`src/rtl/ifetch_pkg.sv`:
```
// ifetch_pkg: shared reset address, FSM encoding and MIPS-style instruction field positions for ifetch.
package ifetch_pkg;
    localparam logic [31:0] PC_RESET_DEF = 32'h0000_3000;
    typedef enum logic [1:0] {S_REQ, S_FULL, S_DROP} state_t;
    localparam int OP_MSB    = 31;
    localparam int OP_LSB    = 26;
    localparam int RS_MSB    = 25;
    localparam int RS_LSB    = 21;
    localparam int RT_MSB    = 20;
    localparam int RT_LSB    = 16;
    localparam int RD_MSB    = 15;
    localparam int RD_LSB    = 11;
    localparam int FUNCT_MSB = 5;
    localparam int FUNCT_LSB = 0;
    localparam int IMM_MSB   = 15;
    localparam int IMM_LSB   = 0;
endpackage

```
`src/rtl/ifetch_if.sv`:
```
// ifetch_if: instruction memory bus (req/addr out of the fetch unit, ack/rdata back from memory).
// Modports: master = fetch unit, slave = instruction memory.
interface ifetch_if;
    logic        req;
    logic [31:0] addr;
    logic        ack;
    logic [31:0] rdata;
    modport master (output req, addr, input ack, rdata);
    modport slave  (input req, addr, output ack, rdata);
endinterface

```
`src/rtl/ifetch_pc_reg.sv`:
```
// pc_reg: program counter with load (word-aligned), +4 increment and sync active-low reset.
// Ports: clk, rst_n; ld/ld_val load request and target; inc advance by 4; pc current value.
module pc_reg #(
    parameter logic [31:0] RST_VAL = 32'h0000_3000
) (
    input  logic        clk,
    input  logic        rst_n,
    input  logic        ld,
    input  logic [31:0] ld_val,
    input  logic        inc,
    output logic [31:0] pc
);
    always_ff @(posedge clk) begin
        if (!rst_n)
            pc <= RST_VAL;
        else if (ld)
            pc <= {ld_val[31:2], 2'b00};
        else if (inc)
            pc <= pc + 32'd4;
    end
endmodule

```
`src/rtl/ifetch.sv`:
```
// ifetch: single-outstanding instruction fetch unit with instruction register and decode fields.
// Ports: clk, rst_n (sync active-low); imem (ifetch_if.master) fetch bus; out_valid/out_ready
// instruction handshake; instr/pc_out IR and its address; op/rs/rt/rd/funct/imm16 decoded fields;
// redirect/redirect_pc change the fetch stream only when IFETCH_REDIRECT_EN is defined.
module ifetch
    import ifetch_pkg::*;
#(
    parameter logic [31:0] PC_RESET = PC_RESET_DEF
) (
    input  logic        clk,
    input  logic        rst_n,
    ifetch_if.master    imem,
    output logic        out_valid,
    input  logic        out_ready,
    output logic [31:0] instr,
    output logic [31:0] pc_out,
    output logic [5:0]  op,
    output logic [5:0]  funct,
    output logic [4:0]  rs,
    output logic [4:0]  rt,
    output logic [4:0]  rd,
    output logic [15:0] imm16,
    input  logic        redirect,
    input  logic [31:0] redirect_pc
);
    state_t      state, state_nx;
    logic [31:0] pc, redir_pc;
    logic        redir, take;
`ifdef IFETCH_REDIRECT_EN
    assign redir    = redirect;
    assign redir_pc = redirect_pc;
`else
    logic unused_redirect;
    assign redir    = 1'b0;
    assign redir_pc = '0;
    assign unused_redirect = ^{redirect, redirect_pc};
`endif
    // Only an ack to a live request is accepted; acks in S_FULL are ignored, in S_DROP discarded.
    assign take = state == S_REQ && imem.ack;
    pc_reg #(.RST_VAL(PC_RESET)) u_pc (
        .clk    (clk),
        .rst_n  (rst_n),
        .ld     (redir),
        .ld_val (redir_pc),
        .inc    (take),
        .pc     (pc)
    );
    always_ff @(posedge clk) begin
        if (!rst_n)
            state <= S_REQ;
        else
            state <= state_nx;
    end
    // An ack that lands while the IR holds an unaccepted instruction stops further requests.
    always_comb begin
        state_nx = state;
        case (state)
            S_REQ:   state_nx = redir ? (imem.ack ? S_REQ : S_DROP)
                              : (imem.ack && out_valid && !out_ready) ? S_FULL : S_REQ;
            S_FULL:  state_nx = (redir || out_ready) ? S_REQ : S_FULL;
            default: state_nx = imem.ack ? S_REQ : S_DROP;
        endcase
    end
    // The request is masked during the reset cycle itself.
    assign imem.req  = rst_n && state == S_REQ;
    assign imem.addr = {pc[31:2], 2'b00};
    always_ff @(posedge clk) begin
        if (!rst_n) begin
            out_valid <= 1'b0;
            instr     <= '0;
            pc_out    <= '0;
        end else if (redir) begin
            out_valid <= 1'b0;
        end else if (take) begin
            instr     <= imem.rdata;
            pc_out    <= {pc[31:2], 2'b00};
            out_valid <= 1'b1;
        end else if (out_ready) begin
            out_valid <= 1'b0;
        end
    end
    assign op    = instr[OP_MSB:OP_LSB];
    assign rs    = instr[RS_MSB:RS_LSB];
    assign rt    = instr[RT_MSB:RT_LSB];
    assign rd    = instr[RD_MSB:RD_LSB];
    assign funct = instr[FUNCT_MSB:FUNCT_LSB];
    assign imm16 = instr[IMM_MSB:IMM_LSB];
endmodule

```
`src/flat_wrapper.sv`:
```
// flat-port wrapper written by rule: the top's interface ports become plain ports
module ifetch_flat import ifetch_pkg::*;
#(
    parameter logic [31:0] PC_RESET = PC_RESET_DEF
)
  (clk, rst_n, out_valid, out_ready, instr, pc_out, op, funct, rs, rt, rd, imm16, redirect, redirect_pc, imem_req, imem_addr, imem_ack, imem_rdata);
  ifetch_if imem_i ();
  input  logic clk;
  input  logic rst_n;
  output logic out_valid;
  input  logic out_ready;
  output logic [31:0] instr;
  output logic [31:0] pc_out;
  output logic [5:0] op;
  output logic [5:0] funct;
  output logic [4:0] rs;
  output logic [4:0] rt;
  output logic [4:0] rd;
  output logic [15:0] imm16;
  input  logic redirect;
  input  logic [31:0] redirect_pc;
  output wire logic [$bits(imem_i.req)-1:0] imem_req;
  output wire logic [$bits(imem_i.addr)-1:0] imem_addr;
  input wire logic [$bits(imem_i.ack)-1:0] imem_ack;
  input wire logic [$bits(imem_i.rdata)-1:0] imem_rdata;
  assign imem_req = imem_i.req;
  assign imem_addr = imem_i.addr;
  assign imem_i.ack = imem_ack;
  assign imem_i.rdata = imem_rdata;
  ifetch #(.PC_RESET(PC_RESET)) u_core (.clk(clk), .rst_n(rst_n), .imem(imem_i), .out_valid(out_valid), .out_ready(out_ready), .instr(instr), .pc_out(pc_out), .op(op), .funct(funct), .rs(rs), .rt(rt), .rd(rd), .imm16(imm16), .redirect(redirect), .redirect_pc(redirect_pc));
endmodule
```
`config.mk`:
```
export PLATFORM = asap7
export DESIGN_NAME = ifetch_flat
export DESIGN_NICKNAME = d
export VERILOG_FILES = /design/src/rtl/ifetch_pkg.sv /design/src/rtl/ifetch_if.sv /design/src/rtl/ifetch_pc_reg.sv /design/src/rtl/ifetch.sv /design/src/flat_wrapper.sv
export SDC_FILE = /design/constraint.sdc
export NUM_CORES = 1
export LEC_CHECK = 0
export ABC_CLOCK_PERIOD_IN_PS = 1270
export BUFFER_PORTS_ARGS = -buffer_cell BUFx2_ASAP7_75t_R
export CORE_MARGIN = 2.5
export CORE_UTILIZATION = 50
export CORNER = WC
export CTS_BUF_LIST = BUFx4_ASAP7_75t_R BUFx8_ASAP7_75t_R
export DETAILED_ROUTE_END_ITERATION = 8
export PLACE_DENSITY = 0.88
export REMOVE_ABC_BUFFERS = 1
export SLEW_MARGIN = 20
export SYNTH_ARGS = -nofsm -noshare
export SYNTH_HDL_FRONTEND = slang
export SYNTH_HIERARCHICAL = 1
export SYNTH_MINIMUM_KEEP_SIZE = 0
export SYNTH_SLANG_ARGS = --single-unit
```
`constraint.sdc`:
```
# times in ps, capacitances in fF
create_clock -name clk -period 1270 [get_ports clk]
set_input_delay 127 -clock clk [delete_from_list [all_inputs] [get_ports clk]]
set_output_delay 127 -clock clk [all_outputs]
set_load 0.5 [all_outputs]
```
==> metrics.md, run 1 <==
| Metric | Value |
|---|---|
| ANT nets after route | `0` |
| FP Rows | `47` |
| Placer Congestion | `0.562` |
| TritonCTS clock tree | `built` |
| Fin. Hold Viols | `0` |
| Worst hold path class | `input port to flop` |
| GR Util M2 | `14.9%` |
| First-pass GRT wire length | `2800 microns` |
| Pre-antenna DRT Iters | `5` |
| Routed WL | `1830 microns` |
| Setup TNS Final | `0 ps` |
| M3 Resource Use GR | `11.8%` |
| WS Path Type | `flop to flop` |
| Avg WL per Cell | `2.20 microns` |
| Number of vias per cell | `6.65` |
| Area after DPL | `82.7 sq um` |
| Max Root-Sink Buffers | `2` |
| Chip height | `17.9 microns` |
| # port buffers | `172` |
| Max Slew Vio Count | `0` |
| Synth-to-layout area growth | `0.821%` |
| WHS Endpoint | `u_core/state[0]` |
| Arr. time, crit path | `718 ps` |
| Final Non-Filler Cells | `830` |
| Hold Crit Depth | `3` |
| Max-slew headroom | `38.3%` |
| Dpl hpwl | `1370 microns` |
| CTS Buf Count | `9` |
| Core area | `163 sq um` |
| Gr usage total | `6.73%` |
| Reg-to-Reg Start | `u_core/state[0]` |
| Vias after detailed routing | `5517` |
| # diodes | `0` |
| Setup crit end kind | `flop` |
| Status | `finished, final reports clean` |
| Postcts setup bufs | `0` |
| Die W | `17.9 microns` |
| I/O pins | `210` |
| Crit path launch type | `flop` |
| Most common cell after layout, fill and taps aside | `BUFx2` |
| Setup crit start | `u_core/state[0]` |
| Worst R2R Path Depth | `7` |
| Grt peak-use layer | `M2` |
| Initial core utilization | `51.2%` |
| Leak | `989 nW` |
| Synth warn | `34` |
| Max frequency | `1570 MHz` |
| Worst-Margin Slew | `197 ps` |
| Vias in the first global route | `5093` |
| Post-CTS Resized | `0` |
| NumNets Final | `802` |
| GR Overflow Total | `0` |
| RSZ-0062 raised after global routing | `no` |
| Largest net degree at the start of global routing | `73` |
| Hold-fix buffers, CTS | `0` |
| Design Area, Final | `84.2 sq um` |
| Minimum clock period | `637 ps` |
| Cells after synthesis | `682` |
| Pwr dens | `1750 mW/mm^2` |
| CTS H-tree lvls | `3` |
| Clock transition at the registers of the reported paths | `42 ps` |
| Residual DRC | `0` |
| Skew-Pair Late Insertion Delay | `96 ps` |
| FF-to-FF setup slack | `633 ps` |
| Req. time, crit path | `1351 ps` |
| Proportion of layout cells with a drive suffix above 1 | `49.7%` |
| Final period util | `50.2%` |
| Worst hold start | `out_ready` |
| Drt first-iter violations | `146` |
| Area of the mapped netlist | `83.5 sq um` |
| Max Cap Violations | `0` |
| DIE AREA | `321 sq um` |
| Setup Skew | `6.47 ps` |
| Largest register FFs | `32` |
| Final setup fails | `0` |
| Peak VDD IR | `0.000531 V` |
| Clk sinks | `95` |
| CP Max Fanout | `72` |
| Root buf cell | `BUFx4` |
| M4 GRT Util | `3.89%` |
| Commonest cells after routing, fill and taps aside | `BUFx2, INVx1, DFFHQNx1` |
| Syn Area/Cell | `0.122 sq um` |
| Placed cell count | `816` |
| RR Endpoint | `u_core/u_pc/pc[4]` |
area by class of cell:
cell class	instances	area, sq um
Tie cell	35	1.53
Clock buffer	11	1.27
Timing Repair Buffer	175	12.8
Inverter	100	4.48
Tap cell	94	2.74
Multi-Input combinational cell	317	33.4
Clock inverter	3	0.233
Sequential cell	95	27.7
Fill cell	853	78.9
report_power, final:
part           leakage [nW]  switching, mW  internal [mW]
Clock                  25.0         0.0233         0.0150
Sequential              266        0.00335         0.0745
Combinational           697         0.0131         0.0168
per-layer routing:
metal | vias to the layer above | wire (microns)
M1 | 2195 | -
M5 | 0 | 100
M7 | - | 0
M3 | 339 | 762
M4 | 96 | 221
M6 | 0 | 0
M2 | 2887 | 742
how the worst max path moves through the flow:
stage	slack, ps	end
after detailed placement	589	u_core/u_pc/pc[4]
after CTS	633	u_core/u_pc/pc[4]
final	633	u_core/u_pc/pc[4]
after floorplan	616	u_core/u_pc/pc[4]
after global routing	601	u_core/u_pc/pc[4]
after global placement	595	u_core/u_pc/pc[4]
critical path, cell delays in order, from the launching register on:
cell      delay (ps)
DFFHQNx1         113
NAND3x2           98
INVx8             73
INVx1            101
BUFx2             93
OR2x2             53
AND3x1            36
OA21x2            30
stage by stage:
stage | setup slack (ps) | power, mW | utilization [%] | hold WS [ps]
after global routing | 601 | 0.152 | 51.6 | 50.2
after detailed placement | 589 | 0.112 | 50.7 | 106
final | 633 | 0.147 | 51.6 | 57.8
after global placement | 595 | 0.111 | 50.7 | 107
after floorplan | 616 | 0.0985 | - | 102
after CTS | 633 | 0.148 | 51.6 | 52.9
Power figures use the tool's default switching activity.
==> run 2, diff against run 1 <==
--- a/config.mk
+++ b/config.mk
@@ -5,14 +5,14 @@
 export SDC_FILE = /design/constraint.sdc
 export NUM_CORES = 1
 export LEC_CHECK = 0
-export ABC_CLOCK_PERIOD_IN_PS = 1270
+export ABC_CLOCK_PERIOD_IN_PS = 525
 export BUFFER_PORTS_ARGS = -buffer_cell BUFx2_ASAP7_75t_R
 export CORE_MARGIN = 2.5
-export CORE_UTILIZATION = 50
+export CORE_UTILIZATION = 49
 export CORNER = WC
 export CTS_BUF_LIST = BUFx4_ASAP7_75t_R BUFx8_ASAP7_75t_R
 export DETAILED_ROUTE_END_ITERATION = 8
-export PLACE_DENSITY = 0.88
+export PLACE_DENSITY = 0.9
 export REMOVE_ABC_BUFFERS = 1
 export SLEW_MARGIN = 20
 export SYNTH_ARGS = -nofsm -noshare
==> constraint.sdc (replaced) <==
# times in ps, capacitances in fF
create_clock -name clk -period 525 [get_ports clk]
set_input_delay 52.5 -clock clk [delete_from_list [all_inputs] [get_ports clk]]
set_output_delay 52.5 -clock clk [all_outputs]
set_load 0.5 [all_outputs]
==> metrics.md, run 2 (same netlist as run 1, synthesis figures left out) <==
| Metric | Value |
|---|---|
| GR Overflow Total | `0` |
| CTS Buf Count | `9` |
| Max Root-Sink Buffers | `2` |
| Max frequency | `2230 MHz` |
| Fin. Hold Viols | `0` |
| CP Max Fanout | `15` |
| RSZ-0062 raised after global routing | `no` |
| Chip height | `18.1 microns` |
| FP Rows | `47` |
| I/O pins | `210` |
| Routed WL | `1840 microns` |
| Leak | `994 nW` |
| TritonCTS clock tree | `built` |
| Pwr dens | `4110 mW/mm^2` |
| Setup crit end kind | `flop` |
| Hold Crit Depth | `4` |
| Clock transition at the registers of the reported paths | `42 ps` |
| NumNets Final | `809` |
| Vias in the first global route | `4971` |
| Minimum clock period | `449 ps` |
| First-pass GRT wire length | `2730 microns` |
| Status | `finished, final reports clean` |
| Initial core utilization | `50.6%` |
| # port buffers | `172` |
| Worst R2R Path Depth | `7` |
| Core area | `165 sq um` |
| Clk sinks | `95` |
| Synth-to-layout area growth | `1.33%` |
| Largest register FFs | `32` |
| Pre-antenna DRT Iters | `4` |
| Commonest cells after routing, fill and taps aside | `BUFx2, INVx1, DFFHQNx1` |
| Max-slew headroom | `28.7%` |
| Root buf cell | `BUFx4` |
| Peak VDD IR | `0.00151 V` |
| Final period util | `85.6%` |
| Max Slew Vio Count | `0` |
| Multi-input logic area | `33.4 sq um` |
| Setup Skew | `7.11 ps` |
| WHS Endpoint | `u_core/state[1]` |
| Avg WL per Cell | `2.20 microns` |
| # diodes | `0` |
| Crit path launch type | `flop` |
| Setup crit start | `u_core/state[0]` |
| Largest net degree at the start of global routing | `63` |
| RR Endpoint | `u_core/u_pc/pc[30]` |
| WS Path Type | `flop to flop` |
| Max Cap Violations | `0` |
| Post-CTS Resized | `0` |
| ANT nets after route | `0` |
| Worst hold path class | `input port to flop` |
| Gr usage total | `6.57%` |
| Dpl hpwl | `1400 microns` |
| Most common cell after layout, fill and taps aside | `BUFx2` |
| Fillcell total | `849` |
| Setup TNS Final | `0 ps` |
| Hold_ws | `23.1 ps` |
| Die W | `18.1 microns` |
| Final setup fails | `0` |
| Worst-Margin Slew | `228 ps` |
| Reg area | `27.7 sq um` |
| Skew-Pair Late Insertion Delay | `96 ps` |
| CTS H-tree lvls | `3` |
| Worst hold start | `imem_ack` |
| Placer Congestion | `0.560` |
| Drt first-iter violations | `145` |
| DIE AREA | `326 sq um` |
| Number of vias per cell | `6.65` |
| Reg-to-Reg Start | `u_core/state[0]` |
| Arr. time, crit path | `527 ps` |
| Req. time, crit path | `603 ps` |
| FF-to-FF setup slack | `76 ps` |
| Proportion of layout cells with a drive suffix above 1 | `50.2%` |
| Residual DRC | `0` |
| Vias after detailed routing | `5562` |
==> run 2: worst max-delay path, stage by stage (launching register included) <==
cell	delay, ps
DFFHQNx1	113
NAND3x2	53
INVx8	25
INVx1	76
BUFx2	69
AND2x2	33
AO32x1	35
OR3x1	24
==> run 2: cell type report <==
type | count | share of cell area [%]
clock buffer | 10 | 1.21
clock inverter | 4 | 0.345
inverter | 100 | 5.29
multi-input combinational | 317 | 39.5
sequential | 95 | 32.7
tap | 94 | 3.24
tie | 35 | 1.81
timing repair buffer | 182 | 15.9
==> run 2: how the worst max path moves through the flow <==
stage	to	slack, ps	depth (start not counted)
finish	u_core/u_pc/pc[30]	76	7
global route	u_core/u_pc/pc[30]	53	7
CTS	u_core/u_pc/pc[30]	75	7
detailed placement	u_core/u_pc/pc[30]	80	7
global placement	u_core/u_pc/pc[30]	82	7
floorplan	u_core/u_pc/pc[4]	-118	6
==> run 2: power breakdown <==
group	switching (mW)	total, mW	internal [mW]	leakage (nW)
combinational	0.0322	0.0743	0.0415	707
sequential	0.00820	0.189	0.180	266
clock	0.0555	0.0849	0.0294	20.7
==> run 2: timing repair <==
item / CTS / global route
hold endpoints to repair: 3 / 2
setup buffers: 0 / 0
hold buffers: 2 / 2
==> run 2: routing by layer <==
layer	global-route usage, %	vias up	wire length [microns]
M7	0	-	0
M6	0	0	0
M5	2.57	0	104
M4	3.27	105	216
M3	11.9	351	797
M2	14.6	2897	725
M1	-	2209	-
==> run 2: metrics by stage <==
step	util (%)	instances	power [mW]	area (sq um)	worst slack, ps
floorplan	-	547	0.237	67.1	-118
global placement	50.3	819	0.269	83.0	82.0
detailed placement	50.3	819	0.270	83.0	80.2
CTS	51.1	835	0.350	84.4	75.3
global route	51.2	837	0.361	84.6	53.4
finish	51.2	837	0.348	84.6	75.7
==> run 3, diff against run 2 <==
==> constraint.sdc (replaced) <==
# times in ps, capacitances in fF
create_clock -name clk -period 525 [get_ports clk]
set_input_delay 52.5 -clock clk [delete_from_list [all_inputs] [get_ports clk]]
set_output_delay 52.5 -clock clk [all_outputs]
set_load 2 [all_outputs]
==> metrics.md, run 3 (same netlist as run 1, synthesis figures left out) <==
| Metric | Value |
|---|---|
| Number of vias per cell | `6.61` |
| Final period util | `86.0%` |
| Area after DPL | `83.0 sq um` |
| # diodes | `0` |
| Commonest cells after routing, fill and taps aside | `BUFx2, INVx1, DFFHQNx1` |
| Pwr dens | `4310 mW/mm^2` |
| I/O pins | `210` |
| Arr. time, crit path | `529 ps` |
| Internal Power | `258 uW` |
| Proportion of layout cells with a drive suffix above 1 | `50.1%` |
| CP Max Fanout | `15` |
| Gr usage total | `6.51%` |
| Drt first-iter violations | `145` |
| Pre-CTS setup slack | `79.6 ps` |
| Placed cell count | `819` |
| P_sw | `106 uW` |
| Pre-antenna DRT Iters | `4` |
| Max-slew headroom | `27.9%` |
| Largest net degree at the start of global routing | `63` |
| Root buf cell | `BUFx4` |
| # port buffers | `172` |
| DIE AREA | `326 sq um` |
| Setup Skew | `7.32 ps` |
| Worst hold path class | `input port to flop` |
| Die W | `18.1 microns` |
| Avg WL per Cell | `2.18 microns` |
| Hold_ws | `10.6 ps` |
| TritonCTS clock tree | `built` |
| Clock Power Share | `25.1%` |
| Residual DRC | `0` |
| Design Area, Final | `84.7 sq um` |
| Max Root-Sink Buffers | `2` |
| Setup crit end kind | `flop` |
| Clk sinks | `95` |
| FP Rows | `47` |
| Synth-to-layout area growth | `1.47%` |
| Dpl hpwl | `1400 microns` |
| Worst-Margin Slew | `231 ps` |
| GR Overflow Total | `0` |
| WS Path Type | `flop to flop` |
| Leak | `997 nW` |
| Minimum clock period | `451 ps` |
| Max Cap Violations | `0` |
| Skew-Pair Late Insertion Delay | `96 ps` |
| Req. time, crit path | `602 ps` |
| Combinational cell fraction of total power | `23.3%` |
| Max Slew Vio Count | `0` |
| Largest register FFs | `32` |
| Vias after detailed routing | `5525` |
| WL M4 | `218 microns` |
| ANT nets after route | `0` |
| CTS H-tree lvls | `3` |
| Final Non-Filler Cells | `836` |
| Tot Pwr | `365 uW` |
| Max frequency | `2220 MHz` |
| Sw frac | `29.0%` |
| Vias in the first global route | `5057` |
| M2 wire length | `721 microns` |
| M3 WL | `783 microns` |
| CTS Buf Count | `9` |
| Crit path launch type | `flop` |
| Sequential power share | `51.7%` |
| Chip height | `18.1 microns` |
| First-pass GRT wire length | `2720 microns` |
| Postcts setup bufs | `0` |
| Placer Congestion | `0.559` |
| Fin. Hold Viols | `0` |
| Final setup fails | `0` |
| Setup ws final | `73.7 ps` |
| RSZ-0062 raised after global routing | `no` |
| NumNets Final | `808` |
| Status | `finished, final reports clean` |
| Clock transition at the registers of the reported paths | `42 ps` |
| Fillcell total | `856` |
| Routed WL | `1820 microns` |
| Peak VDD IR | `0.00148 V` |
| Initial core utilization | `50.6%` |
| Most common cell after layout, fill and taps aside | `BUFx2` |
| Core area | `165 sq um` |
[run 3: cell count changes in the layout (fill, tap and decap cells not counted)]
cell,change
BUFx8,+2
BUFx4,-1
INVx3,-2
INVx4,-1
INVx2,+1
BUFx2,-1
INVx6,+1
[run 3: final timing paths]
path,endpoint,slack (ps),from,cells past startpoint
max,u_core/u_pc/pc[30],74,u_core/state[1],7
min,u_core/state[0],11,out_ready,4
max reg2reg,u_core/u_pc/pc[30],74,u_core/state[1],7
min reg2reg,u_core/state[0],110,u_core/state[1],1
[run 3: final cells by class]
cell class	count	area (sq um)	share of cell area, %
clock buffers	11	1.27	1.50
flip-flops and latches	95	27.7	32.7
repair buffers	181	13.3	15.7
well taps	94	2.74	3.24
clock inverters	3	0.233	0.275
inverters	100	4.48	5.28
multi-input cells	317	33.4	39.4
tie cells	35	1.53	1.81
[run 3: power by group through the flow]
stage	registers (mW)	logic, mW	clock network, mW
3_3_place_gp	0.195	0.0845	0
2_1_floorplan	0.194	0.0537	0
4_1_cts	0.189	0.0858	0.0930
5_1_grt	0.189	0.0903	0.0978
3_5_place_dp	0.195	0.0853	0
6_report	0.189	0.0849	0.0915
[run 3: timing repair]
item,4_1_cts,5_1_grt
hold endpoints to repair,3,1
hold buffers,2,1
gates resized for setup,0,0
[run 3: per-stage QoR]
step,utilization (%),TNS [ps]
floorplan,-,-2364
global placement,50.3,0
detailed placement,50.3,0
CTS,51.2,0
global route,51.3,0
finish,51.3,0
[run 3: routing by layer]
layer	part of all wire [%]	up-vias	GRT usage (%)
M7	0	-	0
M6	0	0	0
M5	5.4	0	2.52
M4	12	97	2.95
M3	43	378	11.8
M2	40	2843	14.7
M1	-	2207	-
[run 3: worst max-delay path: stages, from the launching register on]
cell,delay (ps)
DFFHQNx1,115
NAND3x2,50
INVx8,26
INVx1,76
BUFx2,70
AND2x2,34
AO32x1,35
OR3x1,24
